==> config.mk <==
export PLATFORM = ihp-sg13g2
export DESIGN_NAME = avl_bus_router
export DESIGN_NICKNAME = d
export VERILOG_FILES = /design/src/rtl/avl_bus_type.sv /design/src/rtl/avl_bus_err_slave.sv /design/src/rtl/avl_bus_router.sv
export SDC_FILE = /design/constraint.sdc
export NUM_CORES = 1
export LEC_CHECK = 0
export ABC_AREA = 1
export BUFFER_PORTS_ARGS = -buffer_cell sg13g2_buf_2
export CAP_MARGIN = 20
export CORE_AREA = 24 24 323 326
export CTS_BUF_LIST = sg13g2_buf_2 sg13g2_buf_4 sg13g2_buf_8
export CTS_CLUSTER_SIZE = 5
export DETAILED_ROUTE_END_ITERATION = 7
export DIE_AREA = 0 0 347 350
export SYNTH_ARGS = -nofsm -noshare
export SYNTH_HDL_FRONTEND = slang
export SYNTH_SLANG_ARGS = --single-unit
==> constraint.sdc <==
create_clock -name clk -period 8.9 [get_ports clk]
set_clock_uncertainty 0.05 [all_clocks]
set_input_delay 1.335 -clock clk [delete_from_list [all_inputs] [get_ports clk]]
set_output_delay 1.335 -clock clk [all_outputs]
set_load 0.1 [all_outputs]
==> src/rtl/avl_bus_type.sv <==
// Shared types, default address map and helpers for the Avalon-MM router.
package avl_bus_type;

    // Largest slave count the address-map tables can describe.
    localparam int AVL_BUS_MAX_SLAVES = 32;

    // Default map: entry 0 covers the lower half of the address space,
    // entries 1..7 each own one 64 KiB window starting at 0x8000_0000.
    localparam int AVL_BUS_ADDR_MAP_TAB_FIELD_LEN [0:31] = '{
        1, 16, 16, 16, 16, 16, 16, 16,
        0,  0,  0,  0,  0,  0,  0,  0,
        0,  0,  0,  0,  0,  0,  0,  0,
        0,  0,  0,  0,  0,  0,  0,  0
    };

    localparam int AVL_BUS_ADDR_MAP_TAB_ADDR_BLOCK [0:31] = '{
        32'h0000_0000, 32'h8000_0000, 32'h8001_0000, 32'h8002_0000,
        32'h8003_0000, 32'h8004_0000, 32'h8005_0000, 32'h8006_0000,
        0, 0, 0, 0, 0, 0, 0, 0,
        0, 0, 0, 0, 0, 0, 0, 0,
        0, 0, 0, 0, 0, 0, 0, 0
    };

    // Response bundle of one target (slave or internal error responder).
    typedef struct packed {
        logic [31:0] read_data;
        logic        read_data_valid;
        logic        wait_request;
    } avl_rsp_t;

    // Router control states.
    typedef enum logic [1:0] {
        RTR_IDLE     = 2'd0,
        RTR_WR_BURST = 2'd1,
        RTR_DRAIN    = 2'd2
    } avl_rtr_state_e;

    // True when the upper 'len' bits of addr equal those of block.
    // A zero length disables the entry; lengths above 32 compare all bits.
    function automatic logic avl_addr_match(input logic [31:0] addr,
                                            input int          len,
                                            input int          block);
        logic [31:0] mask;
        int          n;
        if (len <= 0) begin
            return 1'b0;
        end
        n    = (len > 32) ? 32 : len;
        mask = 32'hFFFF_FFFF << (32 - n);
        return ((addr ^ 32'(block)) & mask) == 32'h0;
    endfunction

    // Number of beats a burst count stands for; zero means a single beat.
    function automatic logic [7:0] avl_burst_beats(input logic [7:0] count);
        return (count == 8'd0) ? 8'd1 : count;
    endfunction

endpackage

==> src/rtl/avl_bus_err_slave.sv <==
// Internal responder for commands that hit no mapped slave: never stalls,
// drops writes, returns ERR_RD_DATA beats for reads and flags the access.
module avl_bus_err_slave
    import avl_bus_type::*;
#(
    parameter logic [31:0] ERR_RD_DATA = 32'h0000_0000,
    parameter int          CNT_W       = 16
) (
    input  logic       clk,
    input  logic       rst,
    input  logic       i_rd_acc,
    input  logic       i_wr_acc,
    input  logic [7:0] i_beats,
    output avl_rsp_t   o_rsp,
    output logic       o_decode_err
);

    logic [CNT_W-1:0] r_beats_left;
    logic             r_decode_err;
    logic             w_valid;

    assign w_valid = (r_beats_left != '0);

    // Beat counter: one beat leaves per cycle, accepted reads add theirs;
    // beats therefore start the cycle after acceptance.
    always_ff @(posedge clk or posedge rst) begin
        if (rst) begin
            r_beats_left <= '0;
        end else begin
            r_beats_left <= r_beats_left - CNT_W'(w_valid)
                          + (i_rd_acc ? CNT_W'(i_beats) : '0);
        end
    end

    // One-cycle error flag for every accepted unmapped command.
    always_ff @(posedge clk or posedge rst) begin
        if (rst) begin
            r_decode_err <= 1'b0;
        end else begin
            r_decode_err <= i_rd_acc | i_wr_acc;
        end
    end

    assign o_rsp = '{read_data:       (w_valid ? ERR_RD_DATA : 32'h0),
                     read_data_valid: w_valid,
                     wait_request:    1'b0};
    assign o_decode_err = r_decode_err;

endmodule

==> src/rtl/avl_bus_router.sv <==
// 1-master to N-slave Avalon-MM router: combinational address decode, write
// burst locking, in-order read return tracking and an unmapped-access
// responder.
module avl_bus_router
    import avl_bus_type::*;
#(
    parameter int          SLAVE_NUM                          = 8,
    parameter int          ADDR_MAP_TAB_FIELD_LEN  [0:31]     = AVL_BUS_ADDR_MAP_TAB_FIELD_LEN,
    parameter int          ADDR_MAP_TAB_ADDR_BLOCK [0:31]     = AVL_BUS_ADDR_MAP_TAB_ADDR_BLOCK,
    parameter int          MAX_RD_BEATS                       = 64,
    parameter logic [31:0] ERR_RD_DATA                        = 32'h0000_0000
) (
    input  logic                        clk,
    input  logic                        rst,
    // master side
    input  logic [31:0]                 m_address,
    input  logic [3:0]                  m_byte_en,
    input  logic                        m_read,
    input  logic                        m_write,
    input  logic [31:0]                 m_write_data,
    input  logic                        m_begin_burst_transfer,
    input  logic [7:0]                  m_burst_count,
    output logic                        m_wait_request,
    output logic [31:0]                 m_read_data,
    output logic                        m_read_data_valid,
    // slave side
    output logic [SLAVE_NUM-1:0][31:0]  s_address,
    output logic [SLAVE_NUM-1:0][3:0]   s_byte_en,
    output logic [SLAVE_NUM-1:0]        s_read,
    output logic [SLAVE_NUM-1:0]        s_write,
    output logic [SLAVE_NUM-1:0][31:0]  s_write_data,
    output logic [SLAVE_NUM-1:0]        s_begin_burst_transfer,
    output logic [SLAVE_NUM-1:0][7:0]   s_burst_count,
    input  logic [SLAVE_NUM-1:0]        s_wait_request,
    input  logic [SLAVE_NUM-1:0][31:0]  s_read_data,
    input  logic [SLAVE_NUM-1:0]        s_read_data_valid,
    output logic                        decode_err
);

    // Target index SLAVE_NUM is the internal error responder.
    localparam int SEL_W   = $clog2(SLAVE_NUM + 1);
    localparam int ERR_IDX = SLAVE_NUM;
    localparam int RB_W    = $clog2(MAX_RD_BEATS + 1);
    localparam int SUM_W   = RB_W + 9;

    avl_rtr_state_e   r_state;
    avl_rtr_state_e   w_state_next;
    logic [SEL_W-1:0] r_rd_sel;
    logic [SEL_W-1:0] r_burst_sel;
    logic [7:0]       r_burst_cnt;
    logic [RB_W-1:0]  r_rd_beats;

    logic [SEL_W-1:0] w_dec_sel;
    logic [SEL_W-1:0] w_sel;
    logic [7:0]       w_beats;
    logic             w_cmd;
    logic             w_ret;
    logic             w_conflict;
    logic             w_overflow;
    logic             w_stall;
    logic             w_tgt_wait;
    logic             w_acc;
    logic             w_rd_acc;
    logic             w_wr_acc;
    logic             w_burst_start;
    logic             w_burst_last;
    logic [SUM_W-1:0] w_rd_need;
    logic [RB_W-1:0]  w_rd_beats_next;
    logic [SLAVE_NUM-1:0] w_hit;
    avl_rsp_t         w_rsp [0:SLAVE_NUM];

    // ------------------------------------------------------------------
    // Address decode: lowest matching index wins, no match -> error target
    // ------------------------------------------------------------------
    always_comb begin
        w_dec_sel = SEL_W'(ERR_IDX);
        for (int i = SLAVE_NUM - 1; i >= 0; i--) begin
            if (avl_addr_match(m_address, ADDR_MAP_TAB_FIELD_LEN[i],
                               ADDR_MAP_TAB_ADDR_BLOCK[i])) begin
                w_dec_sel = SEL_W'(i);
            end
        end
    end

    // A write burst keeps its slave regardless of the addresses that follow.
    assign w_sel   = (r_state == RTR_WR_BURST) ? r_burst_sel : w_dec_sel;
    assign w_beats = avl_burst_beats(m_burst_count);
    assign w_cmd   = m_read | m_write;

    // A returned beat counts only from the target that owns the open reads.
    assign w_ret   = w_rsp[r_rd_sel].read_data_valid && (r_rd_beats != '0);

    // Outstanding beats if the present read were accepted this cycle.
    assign w_rd_need = SUM_W'(r_rd_beats) - SUM_W'(w_ret) + SUM_W'(w_beats);

    // FSM outputs: internal stall sources (also holds the master in reset).
    always_comb begin
        w_conflict = (r_state == RTR_IDLE) && w_cmd && (r_rd_beats != '0)
                  && (w_dec_sel != r_rd_sel);
        w_overflow = m_read && (w_rd_need > SUM_W'(MAX_RD_BEATS));
        w_stall    = rst || (r_state == RTR_DRAIN) || w_conflict || w_overflow;
    end

    assign w_tgt_wait     = w_rsp[w_sel].wait_request;
    assign m_wait_request = w_stall | w_tgt_wait;

    assign w_acc     = w_cmd & ~m_wait_request;
    assign w_rd_acc  = w_acc & m_read;
    assign w_wr_acc  = w_acc & m_write;
    assign w_burst_start = (r_state == RTR_IDLE) && w_wr_acc
                        && m_begin_burst_transfer && (m_burst_count > 8'd1);
    assign w_burst_last  = (r_state == RTR_WR_BURST) && w_wr_acc
                        && (r_burst_cnt <= 8'd1);

    assign w_rd_beats_next = r_rd_beats - RB_W'(w_ret)
                           + (w_rd_acc ? RB_W'(w_beats) : '0);

    // ------------------------------------------------------------------
    // Per-slave forwarding: data fields broadcast, strobes to the target
    // ------------------------------------------------------------------
    generate
        for (genvar gi = 0; gi < SLAVE_NUM; gi++) begin : g_slv
            assign w_hit[gi]                  = (w_sel == SEL_W'(gi)) && !w_stall;
            assign s_address[gi]              = m_address;
            assign s_byte_en[gi]              = m_byte_en;
            assign s_write_data[gi]           = m_write_data;
            assign s_burst_count[gi]          = m_burst_count;
            assign s_read[gi]                 = m_read  && w_hit[gi];
            assign s_write[gi]                = m_write && w_hit[gi];
            assign s_begin_burst_transfer[gi] = m_begin_burst_transfer && w_hit[gi];
            assign w_rsp[gi] = '{read_data:       s_read_data[gi],
                                 read_data_valid: s_read_data_valid[gi],
                                 wait_request:    s_wait_request[gi]};
        end
    endgenerate

    avl_bus_err_slave #(
        .ERR_RD_DATA (ERR_RD_DATA),
        .CNT_W       (SUM_W)
    ) u_err_slave (
        .clk          (clk),
        .rst          (rst),
        .i_rd_acc     (w_rd_acc && (w_sel == SEL_W'(ERR_IDX))),
        .i_wr_acc     (w_wr_acc && (w_sel == SEL_W'(ERR_IDX))),
        .i_beats      (w_beats),
        .o_rsp        (w_rsp[ERR_IDX]),
        .o_decode_err (decode_err)
    );

    // Read data path: muxed from the owner of the open reads, zero otherwise.
    assign m_read_data_valid = w_ret;
    assign m_read_data       = w_ret ? w_rsp[r_rd_sel].read_data : 32'h0;

    // ------------------------------------------------------------------
    // Control FSM
    // ------------------------------------------------------------------
    // FSM state register.
    always_ff @(posedge clk or posedge rst) begin
        if (rst) begin
            r_state <= RTR_IDLE;
        end else begin
            r_state <= w_state_next;
        end
    end

    // FSM next state: lock on multi-beat write bursts, drain before
    // switching away from the target that still owes read beats.
    always_comb begin
        w_state_next = r_state;
        case (r_state)
            RTR_IDLE: begin
                if (w_burst_start) begin
                    w_state_next = RTR_WR_BURST;
                end else if (w_conflict && (w_rd_beats_next != '0)) begin
                    w_state_next = RTR_DRAIN;
                end
            end
            RTR_WR_BURST: begin
                if (w_burst_last) begin
                    w_state_next = RTR_IDLE;
                end
            end
            RTR_DRAIN: begin
                if (w_rd_beats_next == '0) begin
                    w_state_next = RTR_IDLE;
                end
            end
            default: w_state_next = RTR_IDLE;
        endcase
    end

    // Write burst beat counter and locked target.
    always_ff @(posedge clk or posedge rst) begin
        if (rst) begin
            r_burst_cnt <= 8'd0;
            r_burst_sel <= '0;
        end else if (w_burst_start) begin
            r_burst_cnt <= m_burst_count - 8'd1;
            r_burst_sel <= w_sel;
        end else if ((r_state == RTR_WR_BURST) && w_wr_acc) begin
            r_burst_cnt <= r_burst_cnt - 8'd1;
        end
    end

    // Outstanding read beats and the target they belong to.
    always_ff @(posedge clk or posedge rst) begin
        if (rst) begin
            r_rd_beats <= '0;
            r_rd_sel   <= '0;
        end else begin
            r_rd_beats <= w_rd_beats_next;
            if (w_rd_acc) begin
                r_rd_sel <= w_sel;
            end
        end
    end

endmodule
==> impl_metrics.tcl, run 1 <==
set metrics [dict create \
    critical_path.reg2reg.endpoint "u_err_slave.r_beats_left[14]" \
    fmaxAchievable_ghz 0.1901 \
    clk_transition_reported_paths_ps 30 \
    share_comb_of_total_power_pct 68.2 \
    instances_no_fill 1637 \
    netSwitchingPower_w 0.0008701 \
    syn-cell-area_um2 15240 \
    vdd.ir_drop.worst_mv 1.405 \
    period_share_pct 59.11 \
    cts.repair.resized 0 \
    r2r_slack_ps 4410 \
    detail_route.wirelength_um 68560 \
    globalplace.congestion 0.6262 \
    initial_drt_pass_iterations 5 \
    synth.net_count 1986 \
    r2r_start "r_rd_sel[0]" \
    postSynth.topFlopCell "dfrbpq_1" \
    std_cell_rows 79 \
    synthesis_stage_register_bit_count 42 \
    grt_max_degree 9 \
    post_synth_main_area_contributors "buf_1 (31%), dfrbpq_1 (14%), nand3_1 (7.6%)" \
    vias_per_cell 5.816 \
    worst_min_delay_path_class "reg2reg" \
    drc 0 \
    globalRouteTotalUtil_pct 6.882 \
    synth_top_area_share_pct 30.87 \
    slew-limit-headroom_pct 82.46 \
    cp_max_fo 8 \
    final_cell_area_um2 16190 \
    deepest_level_of_the_cts_h_tree 3 \
    rsz0062_at_grt "false" \
    worstPathArrival_ps 3880 \
    cap_viol_max_count 0 \
    areaGrowthSynthToFinish_pct 6.288 \
    layout_commonest_cell "buf_2" \
    hold-path-cell-count 2 \
    design.core.area_um2 89160 \
    fin_worst_hold_slack_ps 240.5 \
    synth_area_leader_cell "buf_1" \
    final_nets 1986 \
    grt-ovfl-total 0 \
    crit_path_top_delay_cell "buf_2" \
    worst_hold_path.endpoint "r_burst_sel[3]" \
    critPathRequiredTime_ps 7520 \
    power.internal_w 0.0008156 \
    max_slew.worst_pin.slew_ps 439.9 \
    place_hpwl_um 61850 \
    wire_length_of_the_first_global_routing_pass_um 89190 \
    dr.first_iter.drc_count 577 \
    clkLatencyLatePin_ps 180 \
    number_of_inserted_diodes 0 \
    n_tap_cell 0 \
    yosysSeqAreaShare_pct 13.51 \
    cts.sink_count 42 \
    postRouteAntennaNets 0 \
    total_setup_violations_reported_at_the_end_of_the_flow 0 \
    reg2reg_depth 37 \
    pins_over_their_fanout_limit 0 \
    powerDensity_nw_per_um2 104.4 \
    synth_warnings 1 \
    critPathCaptureType "output port" \
    p_total_w 0.001690 \
    root_buffer "buf_8" \
    start_util_pct 17.09 \
    chip_width_um 347 \
    grt_antenna_before_repair 0 \
    worstHoldStart "r_burst_sel[3]" \
    wl_per_cell_um 41.88 \
    design.portCount 1020 \
    avgSynthCellArea_um2 9.330 \
    placed_cell_areas_um2 15950 \
    synth_cell_type_count 32 \
    worstSetupStartpointType "input port" \
    detailed_route_via_count 9521 \
    postCtsHoldBufs 0 \
    final_cell_mix "buf_2 (551), nand2_1 (143), nor2_1 (134), nand3_1 (127), buf_1 (107)" \
    path_class "in2out" \
    min_period_ps 5260 \
    p_leak_nw 4611 \
    timing.setup.tns_ps 0 \
    synthCells 1633 \
    die_y_um 350 \
    final_layout_size_suffix_gt1_share_pct 36.59 \
    critical-path-max-stage-delay_ps 240 \
    max_root_sink_buffers 2 \
    io_buffers 551 \
    sw_frac_of_total_pct 51.48 \
    power.share.clock_pct 8.0 \
    via_count_of_the_first_global_routing_pass 9810 \
    cts_setup_buffers 0 \
    status "finished, final reports clean" \
    cts_buffers 9 \
    slew_violations 0 \
    cells_after_dpl 1622 \
    sequentialPowerShare_pct 23.8 \
    tritoncts "built" \
    design.die.area_um2 121500 \
    cp_cell_sequence "buf_2 -> inv_1 -> nand2_2 -> nor2_1 -> inv_1 -> nor2_1 -> inv_2 -> nor3_2 -> a21oi_1 -> nor2_1 -> a21oi_1 -> o21ai_1 -> xnor2_1 -> nand3_1 -> a21oi_1 -> nand2_2 -> nand2_2 -> nand2_2 -> a21oi_1 -> buf_1 -> nand3_1 -> nor2_1 -> buf_2" \
    final_hold_viol_count 0 \
]
==> flip-flops by register name (all words and copies together), names as in the netlist <==
| name | cells |
|---|---|
| r_burst_sel | 4 |
| r_rd_sel | 4 |
| r_rd_beats | 7 |
| r_burst_cnt | 8 |
| u_err_slave.o_decode_err | 1 |
| u_err_slave.r_beats_left | 16 |
| r_state | 2 |
==> power groups by stage <==
stage	Combinational [W]	Sequential, W	Clock (W)
6_report	0.00115	0.000402	0.000136
5_1_grt	0.00128	0.000409	0.000143
4_1_cts	0.00117	0.000403	0.000135
3_5_place_dp	0.00116	0.000405	0
3_3_place_gp	0.00115	0.000405	0
2_1_floorplan	0.00124	0.000387	0
==> layout make-up <==
class	count	area, µm²
clock buffers	9	212.3
repair buffers	658	5775
flip-flops and latches	42	2058
multi-input cells	833	7617
clock inverters	6	32.66
inverters	89	499.0
fillers	6650	72960
==> synth_stat cells (7+ instances only) <==
master      n
nand3b_1    7
xor2_1     20
o21ai_1    57
a21oi_1    85
a22oi_1    44
buf_1     648
inv_1      85
nand2_2    26
dfrbpq_1   42
nor2_1    134
buf_4      11
nor3_1      9
nand2_1   143
xnor2_1    40
nand3_1   127
nand2b_1   98
nand4_1    13
==> cell families after synthesis <==
kind of cell | after synthesis | share of synthesized area, %
buf+inv | 758 | 36.51
simple gates | 584 | 32.42
compound gates | 189 | 11.85
xor+xnor | 60 | 5.717
flops | 42 | 13.51
==> worst max-delay path by stage <==
stage | start | endpoint | slack, ps
after global routing | m_burst_count[2] | s_read[2] | 3350
final | m_burst_count[2] | s_begin_burst_transfer[3] | 3640
after CTS | m_burst_count[2] | s_begin_burst_transfer[3] | 3630
after global placement | s_read_data_valid[4] | s_begin_burst_transfer[2] | 3690
after detailed placement | m_burst_count[2] | s_begin_burst_transfer[3] | 3640
after floorplan | m_burst_count[1] | s_begin_burst_transfer[0] | 3730
==> layer usage <==
layer,track usage (%),vias up,routed length (µm)
Metal5,0.2537,-,679
Metal4,0.3003,26,1783
Metal3,12.31,254,33280
Metal2,14.88,4608,32820
Metal1,-,4633,-
==> critical path: cells and delay by family <==
| kind | cells | cell delay (ps) |
|---|---|---|
| buffers and inverters | 6 | 730 |
| XOR/XNOR | 1 | 130 |
| AO/OA/AOI/OAI | 5 | 650 |
| AND/OR/NAND/NOR | 11 | 1010 |
==> stage by stage <==
stage	util (%)	worst slack, ps
after global placement	17.89	3688
after global routing	18.16	3355
after detailed placement	17.89	3642
after CTS	18.16	3632
after floorplan	-	3732
final	18.16	3640
Note: power is estimated with default switching activity, not from simulation.
==> run 2: changes to the inputs <==
Clock period 8.9 ns to 5.38 ns, I/O delays scaled along.
==> run 2 against run 1 <==
Design area up 0.13%. Critical endpoint is now u_err_slave.r_beats_left[13]. Die area unchanged. Non-clock buffer count is 3 higher. Register-to-register slack got worse by 3300 ps. Clock-buffer cell count is the same. Via count decreased by 1.5%. Sequential share of layout area hardly changed. Hold slack got worse by 2.6 ps. First-iteration DRC count shrank 14%.
==> impl_metrics.tcl, run 2 (synthesized netlist as in run 1, its figures left out) <==
set metrics [dict create \
    status "finished, final reports clean" \
    n_tap_cell 0 \
    root_buffer "buf_8" \
    worst_min_delay_path_class "reg2reg" \
    io_buffers 551 \
    metal4_wirelength_um 1583 \
    cts.sink_count 42 \
    total_setup_violations_reported_at_the_end_of_the_flow 0 \
    final_cell_mix "buf_2 (551), nand2_1 (143), nor2_1 (134), nand3_1 (127), buf_1 (110)" \
    cts_setup_buffers 0 \
    design.die.area_um2 121500 \
    design.core.area_um2 89160 \
    critical-path-max-stage-delay_ps 340 \
    vdd.ir_drop.worst_mv 2.477 \
    cap_viol_max_count 0 \
    rsz0062_at_grt "false" \
    detailed_route_via_count 9381 \
    max_root_sink_buffers 2 \
    max_ffs_per_register 16 \
    grt_antenna_before_repair 0 \
    critPathCaptureType "flop" \
    via_count_of_the_first_global_routing_pass 9635 \
    vias_per_cell 5.720 \
    p_leak_nw 4605 \
    largest_register "u_err_slave.r_beats_left" \
    clk_transition_reported_paths_ps 30 \
    final_nets 1989 \
    final_core_utilization_pct 18.19 \
    grt-ovfl-total 0 \
    number_of_inserted_diodes 0 \
    min_period_ps 4335 \
    wire_length_of_the_first_global_routing_pass_um 89070 \
    wl_per_cell_um 41.77 \
    detail_route.wirelength_um 68510 \
    globalplace.congestion 0.6274 \
    layout_commonest_cell "buf_2" \
    regArea_um2 2058 \
    initial_drt_pass_iterations 5 \
    period_share_pct 80.57 \
    critical_path.most_common_cell "nand2_2" \
    std_cell_rows 79 \
    start_util_pct 17.09 \
    cp_max_fo 8 \
    design.portCount 1020 \
    globalRouteTotalUtil_pct 6.881 \
    path_class "in2reg" \
    place_hpwl_um 62000 \
    multi_input_comb_area_um2 7617 \
    postCtsHoldBufs 0 \
    pins_over_their_fanout_limit 0 \
    clkLatencyLatePin_ps 180 \
    final_layout_size_suffix_gt1_share_pct 36.52 \
    chip_width_um 347 \
    drc 0 \
    fmaxAchievable_ghz 0.2307 \
    critPathRequiredTime_ps 5380 \
    areaGrowthSynthToFinish_pct 6.431 \
    dr.first_iter.drc_count 499 \
    layout_top_registers "u_err_slave.r_beats_left x16, r_burst_cnt x8, r_rd_beats x7" \
    worstPathArrival_ps 4330 \
    cts.repair.resized 0 \
    postRouteAntennaNets 0 \
    slew_violations 0 \
    deepest_level_of_the_cts_h_tree 3 \
    max_slew.worst_pin.slew_ps 422.8 \
    crit_path_top_delay_cell "nor4_2" \
    timing.setup.tns_ps 0 \
    worstSetupStartpointType "input port" \
    powerDensity_nw_per_um2 172.5 \
    grt_max_degree 9 \
    slew-limit-headroom_pct 83.14 \
    wl_metal2_um 33410 \
    routed-wl-metal3_um 32820 \
    cts_buffers 9 \
    fillers 6666 \
    final_hold_viol_count 0 \
    die_y_um 350 \
    fin_worst_hold_slack_ps 237.8 \
    tritoncts "built" \
]
-- run 2: changes by cell type in the layout (fill, tap and decap cells not counted), sizes merged --
| cell | change |
|---|---|
| buf | +3 |
-- run 2: path summary, 6_finish.rpt --
path / slack [ps] / to / cells past startpoint / startpoint
hold / removal: 240 / r_burst_sel[3] / 2 / r_burst_sel[3]
min in group asynchronous: 1030 / u_err_slave.r_beats_left[2] / 2 / rst
hold reg to reg: 240 / r_burst_sel[3] / 2 / r_burst_sel[3]
setup / recovery: 1050 / u_err_slave.r_beats_left[13] / 35 / m_burst_count[2]
max in group asynchronous: 3700 / r_burst_sel[0] / 4 / rst
setup reg to reg: 1160 / u_err_slave.r_beats_left[13] / 36 / r_rd_sel[0]
-- run 2: report_power, final --
group	internal (W)	total (W)	switching [W]
combinational	0.000628	0.00191	0.00128
clock	0.000126	0.000223	0.0000923
sequential	0.000596	0.000666	0.0000693
total	0.00135	0.00280	0.00144
-- run 2: per-layer routing --
metal / part of all wire (%) / global-route usage [%]
Metal4: 2.3 / 0.3178
Metal5: 1.0 / 0.2676
Metal3: 48 / 12.07
Metal2: 49 / 15.14
-- run 2: layout make-up --
cell class / count / area share [%]
inverter: 89 / 3.077
clock inverter: 6 / 0.2014
timing repair buffer: 661 / 35.75
sequential: 42 / 12.69
clock buffer: 9 / 1.309
multi-input combinational: 833 / 46.97
-- run 2: stage by stage --
step	area [µm²]	total power (W)	worst slack [ps]	cells
after floorplan	15240	0.002693	1268	1633
after global routing	16220	0.003042	528.3	1640
final	16220	0.002797	1045	1640
after global placement	15970	0.002587	911.6	1625
after detailed placement	15970	0.002592	818.0	1625
after CTS	16220	0.002821	1008	1640
-- run 2: critical path, delay by kind of cell --
kind            cells  cell delay (ps)
compound gates      6              720
buf+inv             5              560
simple gates       20             1740
xor+xnor            4              510
==> run 3: changes to the inputs <==
Settings changed: ABC_AREA 1 to 0, CORE_AREA 24 24 323 326 to 24 24 325 328, DIE_AREA 0 0 347 350 to 0 0 349 352.
Clock period 5.38 ns to 4.29 ns, I/O delays scaled along.
==> run 3 against run 2 <==
Register-to-register slack got worse by 700 ps. Via count rose by 0.47%. Hold slack improved by 1.8 ps. Sequential share of layout area fell by 1.4 points. Wire length is 4.5% higher. Synthesized area up 7.5%. Combinational power up 36%. Die area rose by 1.2%. Clock power is 25% higher. Utilization is 2.1 points higher. Critical path depth fell by 18.
==> impl_metrics.tcl, run 3 <==
set metrics [dict create \
    postCtsHoldBufs 0 \
    chip_width_um 349 \
    r2r_start "r_rd_sel[2]" \
    globalRouteTotalUtil_pct 7.265 \
    cts_setup_buffers 0 \
    cts.sink_count 42 \
    design.die.area_um2 122800 \
    fin_worst_hold_slack_ps 239.7 \
    post_synth_main_area_contributors "buf_1 (30%), mux4_1 (15%), dfrbpq_1 (13%)" \
    hold-path-cell-count 2 \
    critical_path.reg2reg.endpoint "u_err_slave.r_beats_left[14]" \
    synth.net_count 1843 \
    critical_path_buf_inv_count 3 \
    slew_violations 0 \
    period_share_pct 92.12 \
    max_slew.worst_pin.slew_ps 444.9 \
    postSynth.topFlopCell "dfrbpq_1" \
    synth_area_leader_cell "buf_1" \
    dr.first_iter.drc_count 595 \
    min_period_ps 3952 \
    grt_max_degree 9 \
    final_layout_size_suffix_gt1_share_pct 38.93 \
    reg2reg_depth 20 \
    status "finished, final reports clean" \
    synth_mux_area_share_pct 17.24 \
    powerDensity_nw_per_um2 202.1 \
    critical-path-max-stage-delay_ps 250 \
    design.core.area_um2 89870 \
    cp_max_fo 8 \
    start_util_pct 18.22 \
    areaGrowthSynthToFinish_pct 11.08 \
    netlist_top_cells_count "buf_1 (667), nor2_1 (121), nand2_1 (74)" \
    crit_path_top_delay_cell "dfrbpq_1" \
    clkLatencyLatePin_ps 180 \
    final_hold_viol_count 0 \
    worstHoldStart "r_burst_sel[1]" \
    total_setup_violations_reported_at_the_end_of_the_flow 0 \
    synth_compound_area_share_pct 10.90 \
    slew-limit-headroom_pct 82.26 \
    deepest_level_of_the_cts_h_tree 3 \
    detailed_route_via_count 9425 \
    timing.setup.tns_ps 0 \
    postRouteAntennaNets 0 \
    synth_xor_area_share_pct 3.722 \
    root_buffer "buf_8" \
    main_combinational_cell_family_by_area_after_synthesis "buffers and inverters" \
    grt_antenna_before_repair 1 \
    syn-cell-area_um2 16380 \
    detail_route.wirelength_um 71570 \
    yosysSeqAreaShare_pct 12.56 \
    path_class "reg2out" \
    drc 0 \
    worst_min_delay_path_class "reg2reg" \
    grt-ovfl-total 0 \
    synthesis_stage_register_bit_count 42 \
    tritoncts "built" \
    critPathTopFamily "compound AO/OA/AOI/OAI gates" \
    final_cell_area_um2 18190 \
    layout_commonest_cell "buf_2" \
    design.portCount 1020 \
    cp_cell_sequence "buf_1 -> mux2_1 -> a22oi_1 -> a21o_1 -> buf_1 -> a21oi_2 -> mux2_1 -> nand4_1 -> a21oi_1 -> a221oi_1 -> o21ai_1 -> and2_1 -> nor2b_1 -> and2_1 -> nand2_1 -> nor2_1 -> buf_16" \
    placed_cell_areas_um2 17950 \
    globalplace.congestion 0.6573 \
    synthCells 1490 \
    synthMostInstantiatedCell "buf_1" \
    final_nets 1831 \
    worstPathArrival_ps 3260 \
    cts.repair.resized 0 \
    cap_viol_max_count 0 \
    r2r_slack_ps 460 \
    rsz0062_at_grt "false" \
    critPathRequiredTime_ps 3600 \
    synth_warnings 1 \
    pins_over_their_fanout_limit 0 \
    clk_transition_reported_paths_ps 30 \
    io_buffers 551 \
    synth_cell_type_count 36 \
    wl_per_cell_um 48.29 \
    die_y_um 352 \
    final_core_utilization_pct 20.24 \
    cts_buffers 9 \
    worst_hold_path.endpoint "r_burst_sel[1]" \
    vdd.ir_drop.worst_mv 6.431 \
    largest_register "u_err_slave.r_beats_left" \
    synth_top_area_share_pct 29.56 \
    final_cell_mix "buf_2 (529), nor2_1 (121), buf_1 (116), nand2_1 (74), a21oi_1 (67)" \
    critPathCaptureType "output port" \
    initial_drt_pass_iterations 5 \
    avgSynthCellArea_um2 10.99 \
    max_root_sink_buffers 2 \
    vias_per_cell 6.360 \
    synth-simple-area-share_pct 22.88 \
    place_hpwl_um 65030 \
    via_count_of_the_first_global_routing_pass 9883 \
    worstSetupStartpointType "flop" \
    std_cell_rows 79 \
    max_ffs_per_register 16 \
    wire_length_of_the_first_global_routing_pass_um 95080 \
    fmaxAchievable_ghz 0.2530 \
    layout_top_registers "u_err_slave.r_beats_left x16, r_burst_cnt x8, r_rd_beats x7" \
    n_tap_cell 0 \
    p_leak_nw 4588 \
    number_of_inserted_diodes 0 \
]
run 3: tightest hold or removal path, cell delays in order (launching register included):
cell	delay, ps
dfrbpq_1	170
nand2_1	30
o21ai_1	40
run 3: where the power goes:
part	internal (W)	switching, W
Clock	0.000159	0.000116
Combinational	0.00109	0.00150
Sequential	0.000709	0.000103
Total	0.00196	0.00171
run 3: worst max-delay path by stage:
stage / start / endpoint / slack (ps) / depth (start not counted)
global placement: s_read_data_valid[4] / s_read[5] / 350 / 17
detailed placement: m_address[26] / u_err_slave.r_beats_left[14] / 280 / 19
floorplan: m_burst_count[5] / s_read[5] / 440 / 18
global route: r_rd_sel[2] / s_begin_burst_transfer[3] / 5 / 17
finish: r_rd_sel[2] / s_write[3] / 340 / 17
CTS: r_rd_sel[2] / s_write[3] / 330 / 17
run 3: layer usage:
metal | GRT usage (%) | wire length [µm] | vias to the layer above | share of wire (%)
Metal4 | 1.711 | 4303 | 52 | 6.0
Metal3 | 13.47 | 37800 | 422 | 53
Metal2 | 13.37 | 27960 | 4486 | 39
Metal1 | - | - | 4465 | -
Metal5 | 0.5435 | 1506 | - | 2.1
run 3: area by class of cell:
| class | instances | area, µm² |
|---|---|---|
| fillers | 6456 | 71680 |
| multi-input cells | 720 | 8965 |
| repair buffers | 669 | 6730 |
| flip-flops and latches | 42 | 2058 |
| clock buffers | 9 | 212.3 |
| inverters | 36 | 196.0 |
| clock inverters | 6 | 32.66 |
run 3: cell families (layout without fill, tap and decap cells):
kind of cell | Yosys count | count (layout)
DFF | 42 | 42
AOI/OAI and AO/OA | 175 | 175
xor gates and xnor gates | 42 | 42
and+or+nand+nor | 420 | 420
muxes | 83 | 83
buffers and inverters | 728 | 720
run 3: through the flow:
step                      instances  power (W)  worst slack (ps)
after floorplan                1490   0.003627             438.4
final                          1482   0.003677             337.9
after detailed placement       1467   0.003376             278.2
after CTS                      1482   0.003660             326.6
after global routing           1482   0.003887             4.794
after global placement         1467   0.003367             354.1
